**config.mk**
```make
export PLATFORM = asap7
export DESIGN_NAME = booth_seq_mult
export DESIGN_NICKNAME = d
export VERILOG_FILES = /design/src/rtl/booth_pkg.sv /design/src/rtl/booth_recoder.sv /design/src/rtl/booth_seq_mult.sv
export SDC_FILE = /design/constraint.sdc
export NUM_CORES = 1
export LEC_CHECK = 0
export BUFFER_PORTS_ARGS = -buffer_cell BUFx4_ASAP7_75t_R
export CORE_MARGIN = 1
export CORE_UTILIZATION = 30
export CORNER = BC
export DETAILED_ROUTE_END_ITERATION = 12
export PLACE_DENSITY_LB_ADDON = 0.3
export SYNTH_ARGS = -nofsm -noshare
export SYNTH_HDL_FRONTEND = slang
export SYNTH_SLANG_ARGS = --single-unit
```
**constraint.sdc**
```tcl
# times in ps, capacitances in fF
create_clock -name clk -period 475 [get_ports clk]
set_input_delay 95 -clock clk [delete_from_list [all_inputs] [get_ports clk]]
set_output_delay 95 -clock clk [all_outputs]
set_load 10 [all_outputs]
```
**src/rtl/booth_pkg.sv**
```systemverilog
// Shared types and helpers for the sequential radix-4 Booth multiplier.
//   state_e : control FSM states
//   digit_e : radix-4 Booth digit {0, +1, +2, -1, -2}
//   recode  : 3-bit multiplier window (m[2k+1], m[2k], m[2k-1]) -> digit
package booth_pkg;

   typedef enum logic [1:0] {StIdle, StRun, StDone} state_e;

   typedef enum logic [2:0] {DigZero, DigP1, DigP2, DigM1, DigM2} digit_e;

   function automatic digit_e recode(input logic [2:0] win);
      digit_e d;
      case (win)
         3'b001, 3'b010: d = DigP1;
         3'b011:         d = DigP2;
         3'b100:         d = DigM2;
         3'b101, 3'b110: d = DigM1;
         default:        d = DigZero;   // 000 and 111
      endcase
      return d;
   endfunction

endpackage

```
**src/rtl/booth_recoder.sv**
```systemverilog
// Combinational radix-4 Booth recoder.
//   window : in  3 bits, multiplier bits (m[2k+1], m[2k], m[2k-1])
//   digit  : out Booth digit for that window
module booth_recoder
   import booth_pkg::*;
(
   input  logic [2:0] window,
   output digit_e     digit
);

   assign digit = recode(window);

endmodule

```
**src/rtl/booth_seq_mult.sv**
```systemverilog
// Iterative radix-4 Booth multiplier, one digit per cycle, valid/ready on both sides.
// Optional approximate mode zeroes the low APPROX_BITS columns of every partial product.
//   clk, rst      : clock, asynchronous active-high reset
//   in_valid      : in  operand pair offered
//   in_ready      : out idle, operands accepted when in_valid is high
//   multiplier    : in  WIDTH, Booth-recoded operand
//   multiplicand  : in  WIDTH, operand scaled by the digits
//   is_signed     : in  1 = two's complement operands, 0 = unsigned
//   approx        : in  1 = approximate mode
//   out_valid     : out product available
//   out_ready     : in  consumer accepts product
//   product       : out 2*WIDTH registered result, holds the last result until replaced
module booth_seq_mult
   import booth_pkg::*;
#(
   parameter int unsigned WIDTH       = 16,
   parameter int unsigned APPROX_BITS = 8
) (
   input  logic                 clk,
   input  logic                 rst,
   input  logic                 in_valid,
   output logic                 in_ready,
   input  logic [WIDTH-1:0]     multiplier,
   input  logic [WIDTH-1:0]     multiplicand,
   input  logic                 is_signed,
   input  logic                 approx,
   output logic                 out_valid,
   input  logic                 out_ready,
   output logic [2*WIDTH-1:0]   product
);

   localparam int unsigned EW   = WIDTH + 2;        // extended operand width
   localparam int unsigned AW   = 2 * WIDTH + 4;    // accumulator width
   localparam int unsigned NDIG = WIDTH / 2 + 1;    // Booth digits
   localparam int unsigned CW   = $clog2(NDIG);

   localparam logic [CW-1:0] LastDig = CW'(NDIG - 1);

   function automatic logic [AW-1:0] approx_mask();
      logic [AW-1:0] m;
      for (int unsigned i = 0; i < AW; i++) begin
         m[i] = (i >= APPROX_BITS);
      end
      return m;
   endfunction

   localparam logic [AW-1:0] ApproxMask = approx_mask();

   state_e              state_q, state_d;
   logic [EW:0]         mplier_q, mplier_d;   // {m_ext, m[-1]}, shifted right 2 per digit
   logic [AW-1:0]       mcand_q, mcand_d;     // multiplicand_ext * 4^k
   logic [AW-1:0]       acc_q, acc_d;
   logic [CW-1:0]       cnt_q, cnt_d;
   logic                approx_q, approx_d;
   logic [2*WIDTH-1:0]  product_q, product_d;

   logic                accept;
   logic                mr_sx, md_sx;
   digit_e              digit;
   logic [AW-1:0]       mcand_x2, term, term_m, acc_sum;

   booth_recoder u_recoder (
      .window (mplier_q[2:0]),
      .digit  (digit)
   );

   // State register
   always_ff @(posedge clk or posedge rst) begin
      if (rst) state_q <= StIdle;
      else     state_q <= state_d;
   end

   // Next-state logic
   always_comb begin
      state_d = state_q;
      unique case (state_q)
         StIdle:  if (in_valid)         state_d = StRun;
         StRun:   if (cnt_q == LastDig) state_d = StDone;
         StDone:  if (out_ready)        state_d = StIdle;
         default:                       state_d = StIdle;
      endcase
   end

   // Handshake outputs decoded from registered state only
   always_comb begin
      in_ready  = (state_q == StIdle);
      out_valid = (state_q == StDone);
   end

   assign accept  = in_valid & in_ready;
   assign mr_sx   = is_signed & multiplier[WIDTH-1];
   assign md_sx   = is_signed & multiplicand[WIDTH-1];
   assign product = product_q;

   // Partial product; the mask is applied after negation so the +1 is truncated too
   always_comb begin
      mcand_x2 = mcand_q << 1;
      term     = '0;
      unique case (digit)
         DigZero: term = '0;
         DigP1:   term = mcand_q;
         DigP2:   term = mcand_x2;
         DigM1:   term = -mcand_q;
         DigM2:   term = -mcand_x2;
         default: term = '0;
      endcase
      term_m  = approx_q ? (term & ApproxMask) : term;
      acc_sum = acc_q + term_m;
   end

   always_comb begin
      mplier_d  = mplier_q;
      mcand_d   = mcand_q;
      acc_d     = acc_q;
      cnt_d     = cnt_q;
      approx_d  = approx_q;
      product_d = product_q;
      if (accept) begin
         mplier_d = {{2{mr_sx}}, multiplier, 1'b0};
         mcand_d  = {{(AW - WIDTH){md_sx}}, multiplicand};
         acc_d    = '0;
         cnt_d    = '0;
         approx_d = approx;
      end else if (state_q == StRun) begin
         mplier_d = mplier_q >> 2;
         mcand_d  = mcand_q << 2;
         acc_d    = acc_sum;
         cnt_d    = cnt_q + 1'b1;
         if (cnt_q == LastDig) product_d = acc_sum[2*WIDTH-1:0];
      end
   end

   always_ff @(posedge clk or posedge rst) begin
      if (rst) begin
         mplier_q  <= '0;
         mcand_q   <= '0;
         acc_q     <= '0;
         cnt_q     <= '0;
         approx_q  <= 1'b0;
         product_q <= '0;
      end else begin
         mplier_q  <= mplier_d;
         mcand_q   <= mcand_d;
         acc_q     <= acc_d;
         cnt_q     <= cnt_d;
         approx_q  <= approx_d;
         product_q <= product_d;
      end
   end

endmodule

```
==> results of run 1 <==
through the flow:
stage	std cells	worst slack, ps	util
floorplan	1264	46.70	-
global placement	1440	43.83	0.3307
detailed placement	1440	40.23	0.3307
CTS	1471	39.75	0.3455
global route	1471	21.93	0.3455
finish	1471	24.27	0.3455
critical path, stage by stage, from the launching register on:
cell and delay, ps:
DFFASRHQNx1 65, BUFx3 41, NAND2x1 57, OA22x2 25, OA211x2 23, AND2x2 17, XNOR2x2 32, OR4x1 37
OR4x1 28, AO21x1 16, OA211x2 29, XOR2x2 25, OA21x2 14
Yosys cell counts, types with 31 or more instances:
master,number,area share
XNOR2x2,49,0.052
NAND2x1,41,0.024
AND2x2,53,0.031
OA21x2,75,0.051
AO32x1,53,0.041
OR3x1,44,0.025
AO21x1,131,0.076
DFFASRHQNx1,121,0.30
NOR2x1,31,0.018
AND3x1,49,0.028
INVx1,104,0.030
BUFx2,69,0.033
routing by layer:
metal	part of all wire	track usage	vias up	routed length, µm
M3	0.48	0.1544	596	1877
M2	0.43	0.1973	6790	1675
M1	-	-	4342	-
M6	0	0	0	0
M4	0.074	0.02128	73	291
M5	0.017	0.01497	0	67
M7	0	0	-	0
final cells by class:
cell class / instances / area, µm²
tie cells: 121 / 5.293
flip-flops and latches: 121 / 45.87
multi-input cells: 831 / 93.75
fillers: 2407 / 324.7
clock inverters: 4 / 0.3062
clock buffers: 27 / 7.042
repair buffers: 99 / 9.812
inverters: 104 / 4.578
well taps: 164 / 4.782
registers in the layout (all words and copies together) (netlist names):
| name | count |
|---|---|
| approx_q | 1 |
| mplier_q | 18 |
| cnt_q | 4 |
| state_q | 2 |
| acc_q | 32 |
| product | 32 |
| mcand_q | 32 |
cell families after synthesis:
logic type                 after synthesis
adders and majority gates               29
other                                    1
DFF                                    121
buffers and inverters                  191
AOI/OAI and AO/OA                      397
and+or+nand+nor                        331
xor gates and xnor gates                74
worst paths after layout:
path / end / from
setup reg to reg: product[30] / mplier_q[2]
hold reg to reg: product[27] / product[27]
min in group asynchronous: mcand_q[4] / rst
setup / recovery: product[30] / mplier_q[2]
max in group asynchronous: product[28] / rst
hold / removal: product[27] / product[27]
==> qor.csv, run 1 <==
stage;metric;value;unit
outcome;run_status;complete, no violations;
job;cap_violations;0;
yosys;synthSimpleGateAreaFrac;0.2123;
detailed_routing;dr_total_vias;11801;
worst_setup_path;critPathKind;flip-flop to flip-flop;
timing;min_period;450.7;ps
hold_path;holdPathStages;1;
clock_network;cts-root-buf;BUFx8;
yosys;yosysUniqueCellTypes;51;
hold_path;min_path_type;flip-flop to flip-flop;
timing;finalSetupViolCount;0;
timing;fin_crit_sh;0.9489;
clock_network;clock-sinks;121;
detailed_routing;drc;0;
yosys;postSynth.asyncResetShare;1.000;
yosys;ys_ff_latch;121;
worst_setup_path;start_kind;flip-flop;
global_routing;grt_max_degree;59;
layout;n_antenna_cell;0;
timing;worst_pin_slew;161.3;ps
worst_setup_path;reg2reg_slack;24;ps
global_routing;overflow;0;
yosys;synthesis.area;151.1;µm²
timing;timing.max_slew.rel_slack;0.4960;
detailed_routing;wirelength;3911;µm
yosys;ys_seq_area_frac;0.3035;
global_routing;grt_pass1_wl;5889;µm
detailed_routing;initialDrtViolationCount;365;
yosys;synth_compound_area_frac;0.3035;
clock_network;cts_resized;0;
timing;skew;6.937;ps
global_routing;grt_use_total;0.07950;
floorplan;rows;82;
clock_network;cts_tree;built;
clock_network;clk_path_buf_depth;2;
worst_setup_path;r2r_cells;12;
timing;setup-tns-final;0;ps
timing;hold_viol;0;
floorplan;coreArea;496.2;µm²
floorplan;die_w;24.44;µm
floorplan;die-area;597.5;µm²
timing;rsz0062_at_grt;no;
placement;gp_congestion;0.5618;
detailed_routing;drt-vias-per-instance;8.022;
worst_setup_path;cp-end-kind;flip-flop;
global_routing;grt_pass1_vias;10312;
detailed_routing;wl_per_cell;2.659;µm
floorplan;die_y;24.44;µm
timing;max_freq;2219;MHz
clock_network;cts_setup_buffers;0;
detailed_routing;ant_nets;0;
timing;fin_hold_ws;44.36;ps
layout;layout_common_cells;131 x AO21x1, 121 x DFFASRHQNx1, 121 x TIEHIx1, 103 x INVx1, 75 x OA21x2;
clock_network;cts_buffers;17;
timing;slew_violations;0;
placement;dpl_cell_area;164.1;µm²
layout;drive_gt1_frac;0.3344;
yosys;syn_area_per_cell;0.1321;µm²
yosys;syn_inst;1144;
layout;area_growth;13.44;%
yosys;synth_xor_area_frac;0.07892;
placement;port-buffer-count;71;
yosys;synth_ff_type;DFFASRHQNx1;
worst_setup_path;critPathMaxFanout;36;
layout;final_common_cell;AO21x1;
yosys;synth_comb_area_leader;compound AO/OA/AOI/OAI gates;
placement;dp_hpwl;2869;µm
yosys;synthAdderAreaFrac;0.02566;
clock_network;htreeDepth;4;
clock_network;clk_pin_slew;9;ps
detailed_routing;dr.pass1.iters;4;
worst_setup_path;crit_arrival;494;ps
clock_network;clkLatencyLatePin;63;ps
floorplan;start_util;0.3046;
floorplan;top_level_ports;72;
layout;nets;1334;
yosys;yosysWarnings;1;
clock_network;cts_hold_buf;0;
worst_setup_path;cp.required;518;ps
layout;fin_area;171.4;µm²
Power of run 1 is left out: the tool's default activity adds up to more than one toggle a clock period on the data nets, which glitch-free logic cannot reach.
==> inputs of run 2 (changes only) <==
==> constraint.sdc (replaced) <==
# times in ps, capacitances in fF
create_clock -name clk -period 590 [get_ports clk]
set_input_delay 118 -clock clk [delete_from_list [all_inputs] [get_ports clk]]
set_output_delay 118 -clock clk [all_outputs]
set_load 10 [all_outputs]
==> run 2 against run 1 <==
  * Fmax down 3.2%
  * Global-route usage shrank 0.056 points
  * Die area did not move
  * Core utilization down 0.40 points
  * Final area down 1.1%
  * Flip-flop and latch count stayed put
  * Wire length about the same
  * Critical endpoint unchanged
==> qor.csv, run 2 (synthesis results as in run 1) <==
stage;metric;value;unit;change
clock_network;cts-root-buf;BUFx8;;unchanged
floorplan;top_level_ports;72;;unchanged
clock_network;cts_hold_buf;0;;unchanged
placement;gp_congestion;0.5527;;was 0.5618
layout;nets;1318;;was 1334
worst_setup_path;reg2reg_slack;124;ps;was 24 ps
floorplan;die-area;597.5;µm²;unchanged
detailed_routing;drt-vias-per-instance;8.170;;was 8.022
detailed_routing;dr_total_vias;11871;;was 11.80k
floorplan;rows;82;;unchanged
worst_setup_path;endpoint;product[30];;unchanged
worst_setup_path;start_kind;flip-flop;;unchanged
worst_setup_path;max_stage_delay;72;ps;was 65 ps
worst_setup_path;cp.required;634;ps;was 518 ps
worst_setup_path;r2r_start;mcand_q[0];;was mplier_q[2]
worst_setup_path;r2r_cells;13;;was 12
worst_setup_path;cp-end-kind;flip-flop;;unchanged
worst_setup_path;crit_arrival;510;ps;was 494 ps
timing;skew;6.144;ps;was 6.937 ps
clock_network;cts_buffers;17;;unchanged
placement;dpl.cell_count;1424;;was 1440
worst_setup_path;r2r_end;product[30];;unchanged
floorplan;die_w;24.44;µm;unchanged
clock_network;clock-sinks;121;;unchanged
timing;rsz0062_at_grt;no;;unchanged
global_routing;overflow;0;;unchanged
detailed_routing;drc;0;;unchanged
layout;fin_util;0.3416;;was 0.3455
worst_setup_path;critPathMaxFanout;14;;was 36
detailed_routing;wl_per_cell;2.693;µm;was 2.659 µm
clock_network;clk_pin_slew;9;ps;about the same
global_routing;grt_pass1_vias;10201;;was 10.31k
worst_setup_path;crit_top_cell;OR4x1;;
detailed_routing;ant_nets;0;;unchanged
placement;port-buffer-count;71;;unchanged
job;cap_violations;0;;unchanged
timing;fin_ws;124.4;ps;was 24.27 ps
placement;preCtsSetupSlack;132.3;ps;was 40.23 ps
clock_network;cts_tree;built;;unchanged
clock_network;cts_resized;0;;unchanged
timing;min_period;465.6;ps;was 450.7 ps
floorplan;die_y;24.44;µm;unchanged
timing;slew_violations;0;;unchanged
detailed_routing;initialDrtViolationCount;345;;was 365
timing;max_freq;2148;MHz;was 2219 MHz
detailed_routing;wirelength;3913;µm;was 3911 µm
global_routing;grt_max_degree;67;;was 59
timing;finalSetupViolCount;0;;unchanged
layout;finalNonFillerCells;1453;;was 1471
global_routing;grt_pass1_wl;5852;µm;was 5889 µm
worst_setup_path;crit_chain;AND4x1 -> BUFx3 -> NAND2x1 -> OR4x1 -> XNOR2x1 -> OA222x2 -> XNOR2x2 -> OR4x1 -> OR4x1 -> AO21x1 -> OA211x2 -> XOR2x2 -> OA21x2;;was BUFx3 -> NAND2x1 -> OA22x2 -> OA211x2 -> AND2x2 -> XNOR2x2 -> OR4x1 -> OR4x1 -> AO21x1 -> OA211x2 -> XOR2x2 -> OA21x2
worst_setup_path;cp_slowest_cell;DFFASRHQNx1;;unchanged
clock_network;cts_setup_buffers;0;;unchanged
floorplan;coreArea;496.2;µm²;unchanged
floorplan;start_util;0.3046;;unchanged
layout;n_antenna_cell;0;;unchanged
timing;fin_crit_sh;0.7891;;was 0.9489
worst_setup_path;critPathKind;flip-flop to flip-flop;;unchanged
timing;hold_viol;0;;unchanged
outcome;run_status;complete, no violations;;unchanged
global_routing;grt_use_total;0.07893;;was 0.07950
detailed_routing;dr.pass1.iters;4;;unchanged
clock_network;htreeDepth;4;;unchanged
layout;final_common_cell;AO21x1;;unchanged
layout;layout_common_cells;131 x AO21x1, 121 x DFFASRHQNx1, 121 x TIEHIx1, 103 x INVx1, 75 x OA21x2;;unchanged
layout;area_growth;12.14;%;was 13.44%
timing;setup-tns-final;0;ps;unchanged
clock_network;clkLatencyLatePin;62;ps;was 63 ps
clock_network;clk_path_buf_depth;2;;unchanged
timing;timing.max_slew.rel_slack;0.1426;;was 0.4960
worst_setup_path;crit_start;mcand_q[0];;was mplier_q[2]
layout;drive_gt1_frac;0.3251;;was 0.3344
placement;dp_hpwl;2824;µm;was 2869 µm
hold_path;worstHoldStart;product[27];;unchanged
hold_path;min_path_type;flip-flop to flip-flop;;unchanged
timing;worst_pin_slew;274.4;ps;was 161.3 ps
## run 2: cell types whose count changed in the layout (fill, tap and decap cells not counted), sizes merged
cell  before  now
BUF      126  106
INV      108  110
## run 2: worst min path at each step
stage | to | cells after the start
CTS | cnt_q[3] | 1
floorplan | mcand_q[31] | 1
global placement | product[27] | 1
finish | product[27] | 1
global route | cnt_q[3] | 1
detailed placement | cnt_q[3] | 1
## run 2: routing by layer
layer	track usage	up-vias	wire length (µm)
M7	0	-	0
M6	0	0	0
M5	0.01880	0	88
M4	0.01984	75	302
M3	0.1506	669	1851
M2	0.1968	6820	1670
M1	-	4307	-
## run 2: stage by stage
step	area (µm²)	hold slack, ps
final	169.5	46.69
after global routing	169.5	49.17
after CTS	169.5	47.00
after detailed placement	162.6	45.50
after global placement	162.6	46.08
after floorplan	156.4	41.64
## run 2: area by class of cell
class | count | area [µm²]
repair buffers | 83 | 8.354
clock inverters | 6 | 0.4666
fillers | 2366 | 326.7
well taps | 164 | 4.782
inverters | 104 | 4.578
tie cells | 121 | 5.293
flip-flops and latches | 121 | 45.87
multi-input cells | 831 | 93.75
clock buffers | 23 | 6.371
## run 2: critical path, delay by kind of cell, from the launching register on
kind,cells,cell delay [ps]
AOI/OAI and AO/OA,4,90
xor gates and xnor gates,3,73
buffers and inverters,1,31
DFF,1,72
and+or+nand+nor,5,174
Power of run 2 is left out for the same reason.
==> inputs of run 3 (changes only) <==
==> constraint.sdc (replaced) <==
# times in ps, capacitances in fF
create_clock -name clk -period 400 [get_ports clk]
set_input_delay 80 -clock clk [delete_from_list [all_inputs] [get_ports clk]]
set_output_delay 80 -clock clk [all_outputs]
set_load 10 [all_outputs]
==> run 3 against run 2 <==
  * The flow now finishes with violations (setup timing)
  * Cell count increased by 10%
  * Sequential share of layout area decreased by 2.2 points
  * Non-clock buffer count increased by 146
  * Worst setup slack got worse by 140 ps
  * Core utilization increased by 3.0 points
  * Fmax increased by 11%
  * Register-to-register slack got worse by 140 ps
  * Critical path depth increased by 4
  * Flip-flop and latch count unchanged
  * Final area increased by 8.8%
  * Die area unchanged
  * Clock skew about the same
  * Highest routed layer unchanged
==> qor.csv, run 3 (synthesis results as in run 1) <==
stage;metric;value;unit;change
placement;port-buffer-count;71;;unchanged
worst_setup_path;crit_chain;BUFx3 -> AND2x4 -> AO21x1 -> OA31x2 -> OR2x2 -> FAx1 -> INVx1 -> AO221x1 -> NAND3x1 -> MAJx2 -> AOI221x1 -> OR4x1 -> AO21x1 -> AO21x1 -> OA211x2 -> XOR2x2 -> OA21x2;;was AND4x1 -> BUFx3 -> NAND2x1 -> OR4x1 -> XNOR2x1 -> OA222x2 -> XNOR2x2 -> OR4x1 -> OR4x1 -> AO21x1 -> OA211x2 -> XOR2x2 -> OA21x2
worst_setup_path;cp-end-kind;flip-flop;;unchanged
layout;layout_common_cells;133 x BUFx3, 131 x AO21x1, 121 x DFFASRHQNx1, 121 x TIEHIx1, 103 x INVx1;;was 131 x AO21x1, 121 x DFFASRHQNx1, 121 x TIEHIx1, 103 x INVx1, 75 x OA21x2
timing;min_period;417.9;ps;was 465.6 ps
placement;preCtsSetupSlack;-16.17;ps;was 132.3 ps
worst_setup_path;crit_top_cell;AO21x1;;was OR4x1
job;cap_violations;0;;unchanged
timing;max_freq;2393;MHz;was 2148 MHz
layout;n_antenna_cell;0;;unchanged
detailed_routing;wl_per_cell;2.488;µm;was 2.693 µm
timing;hold_viol;0;;unchanged
layout;regArea;45.87;µm²;unchanged
timing;setup-tns-final;-159.4;ps;was 0 ps
floorplan;coreArea;496.2;µm²;unchanged
detailed_routing;initialDrtViolationCount;239;;was 345
placement;dpl.cell_count;1539;;was 1424
placement;gp_congestion;0.5682;;was 0.5527
layout;fill_cells;2435;;was 2366
detailed_routing;wirelength;3984;µm;was 3913 µm
global_routing;overflow;0;;unchanged
clock_network;cts_hold_buf;0;;unchanged
timing;rsz0062_at_grt;yes;;was no
timing;skew;6.182;ps;was 6.144 ps
detailed_routing;dr_total_vias;12225;;was 11.87k
worst_setup_path;crit_arrival;461;ps;was 510 ps
layout;finalNonFillerCells;1601;;was 1453
timing;timing.max_slew.rel_slack;0.3017;;was 0.1426
outcome;violations;setup timing;;
clock_network;cts_buffers;17;;unchanged
clock_network;cts_tree;built;;unchanged
floorplan;die_w;24.44;µm;unchanged
layout;multi_input_area;94.38;µm²;was 93.75 µm²
global_routing;grt_pass1_wl;6072;µm;was 5852 µm
worst_setup_path;cp_slowest_cell;DFFASRHQNx1;;unchanged
timing;worst_pin_slew;223.4;ps;was 274.4 ps
timing;fin_crit_sh;1.045;;was 0.7891
placement;dpl_cell_area;173.8;µm²;was 162.6 µm²
worst_setup_path;critPathMaxFanout;3;;was 14
layout;final_common_cell;BUFx3;;was AO21x1
global_routing;grt_pass1_vias;10983;;was 10.20k
layout;nets;1464;;was 1318
worst_setup_path;max_stage_delay;50;ps;was 72 ps
worst_setup_path;cp.required;443;ps;was 634 ps
clock_network;cts-root-buf;BUFx8;;unchanged
worst_setup_path;start_kind;flip-flop;;unchanged
clock_network;htreeDepth;4;;unchanged
clock_network;clk_pin_slew;11;ps;was 9 ps
floorplan;die-area;597.5;µm²;unchanged
hold_path;min_path_type;primary input to flip-flop;;was flip-flop to flip-flop
detailed_routing;drt-vias-per-instance;7.636;;was 8.170
clock_network;clkLatencyLatePin;62;ps;about the same
detailed_routing;dr.pass1.iters;4;;unchanged
global_routing;grt_use_total;0.08155;;was 0.07893
detailed_routing;drc;0;;unchanged
clock_network;clock-sinks;121;;unchanged
timing;fin_ws;-17.85;ps;was 124.4 ps
layout;drive_gt1_frac;0.4001;;was 0.3251
clock_network;clk_path_buf_depth;2;;unchanged
worst_setup_path;critPathKind;flip-flop to flip-flop;;unchanged
placement;dp_hpwl;2979;µm;was 2824 µm
floorplan;start_util;0.3046;;unchanged
layout;area_growth;21.98;%;was 12.14%
layout;fin_area;184.3;µm²;was 169.5 µm²
floorplan;die_y;24.44;µm;unchanged
outcome;run_status;complete, but fails checks;;was complete, no violations
floorplan;top_level_ports;72;;unchanged
timing;finalSetupViolCount;20;;was 0
global_routing;grt_max_degree;63;;was 67
floorplan;rows;82;;unchanged
timing;slew_violations;0;;unchanged
detailed_routing;ant_nets;0;;unchanged
[run 3: cell count changes in the layout (fill, tap and decap cells not counted), sizes merged]
cell	change
INV	+2
CKINVDC	+1
BUF	+145
[run 3: final cells by class]
type | count | share of cell area
tie cells | 121 | 0.02871
well taps | 164 | 0.02594
clock inverters | 9 | 0.005299
repair buffers | 229 | 0.1213
inverters | 104 | 0.02484
flip-flops and latches | 121 | 0.2488
clock buffers | 22 | 0.03306
multi-input cells | 831 | 0.5120
[run 3: layer usage]
| layer | global-route usage | share of wire | wire length (µm) | up-vias |
|---|---|---|---|---|
| M1 | - | - | - | 4602 |
| M3 | 0.1622 | 0.49 | 1939 | 605 |
| M2 | 0.1964 | 0.42 | 1671 | 6959 |
| M5 | 0.01668 | 0.019 | 74 | 0 |
| M7 | 0 | 0 | 0 | - |
| M6 | 0 | 0 | 0 | 0 |
| M4 | 0.02194 | 0.075 | 299 | 59 |
[run 3: metrics by stage]
stage / hold WS [ps] / util
after CTS: 32.56 / 0.3688
after global routing: 33.39 / 0.3715
after global placement: 44.10 / 0.3503
after floorplan: 41.64 / -
after detailed placement: 45.64 / 0.3503
final: 38.43 / 0.3715
[run 3: worst paths after layout]
check                          startpoint            to  slack, ps  cells past startpoint
max                           mplier_q[0]   product[30]        -18                     17
min                        multiplier[14]  mplier_q[15]         38                      2
max reg2reg                   mplier_q[0]   product[30]        -18                     17
min reg2reg                   product[27]   product[27]         45                      1
max in group asynchronous             rst     acc_q[15]        266                      3
min in group asynchronous             rst    mcand_q[5]         45                      2
[run 3: critical path: cells and delay by family (launching register included)]
kind	cells	cell delay, ps
AO/OA/AOI/OAI	8	159
AND/OR/NAND/NOR	4	80
adder cells (fa/ha/maj)	2	50
flip-flops	1	50
buffers and inverters	2	34
XOR/XNOR	1	25
[run 3: timing repair]
action | 4_1_cts | 5_1_grt
endpoints found under the setup margin | 25 | 35
pin swaps | 14 | 19
gates cloned | 0 | 1
gates resized for setup | 5 | 13
setup buffers | 22 | 12
Power of run 3 is left out for the same reason.
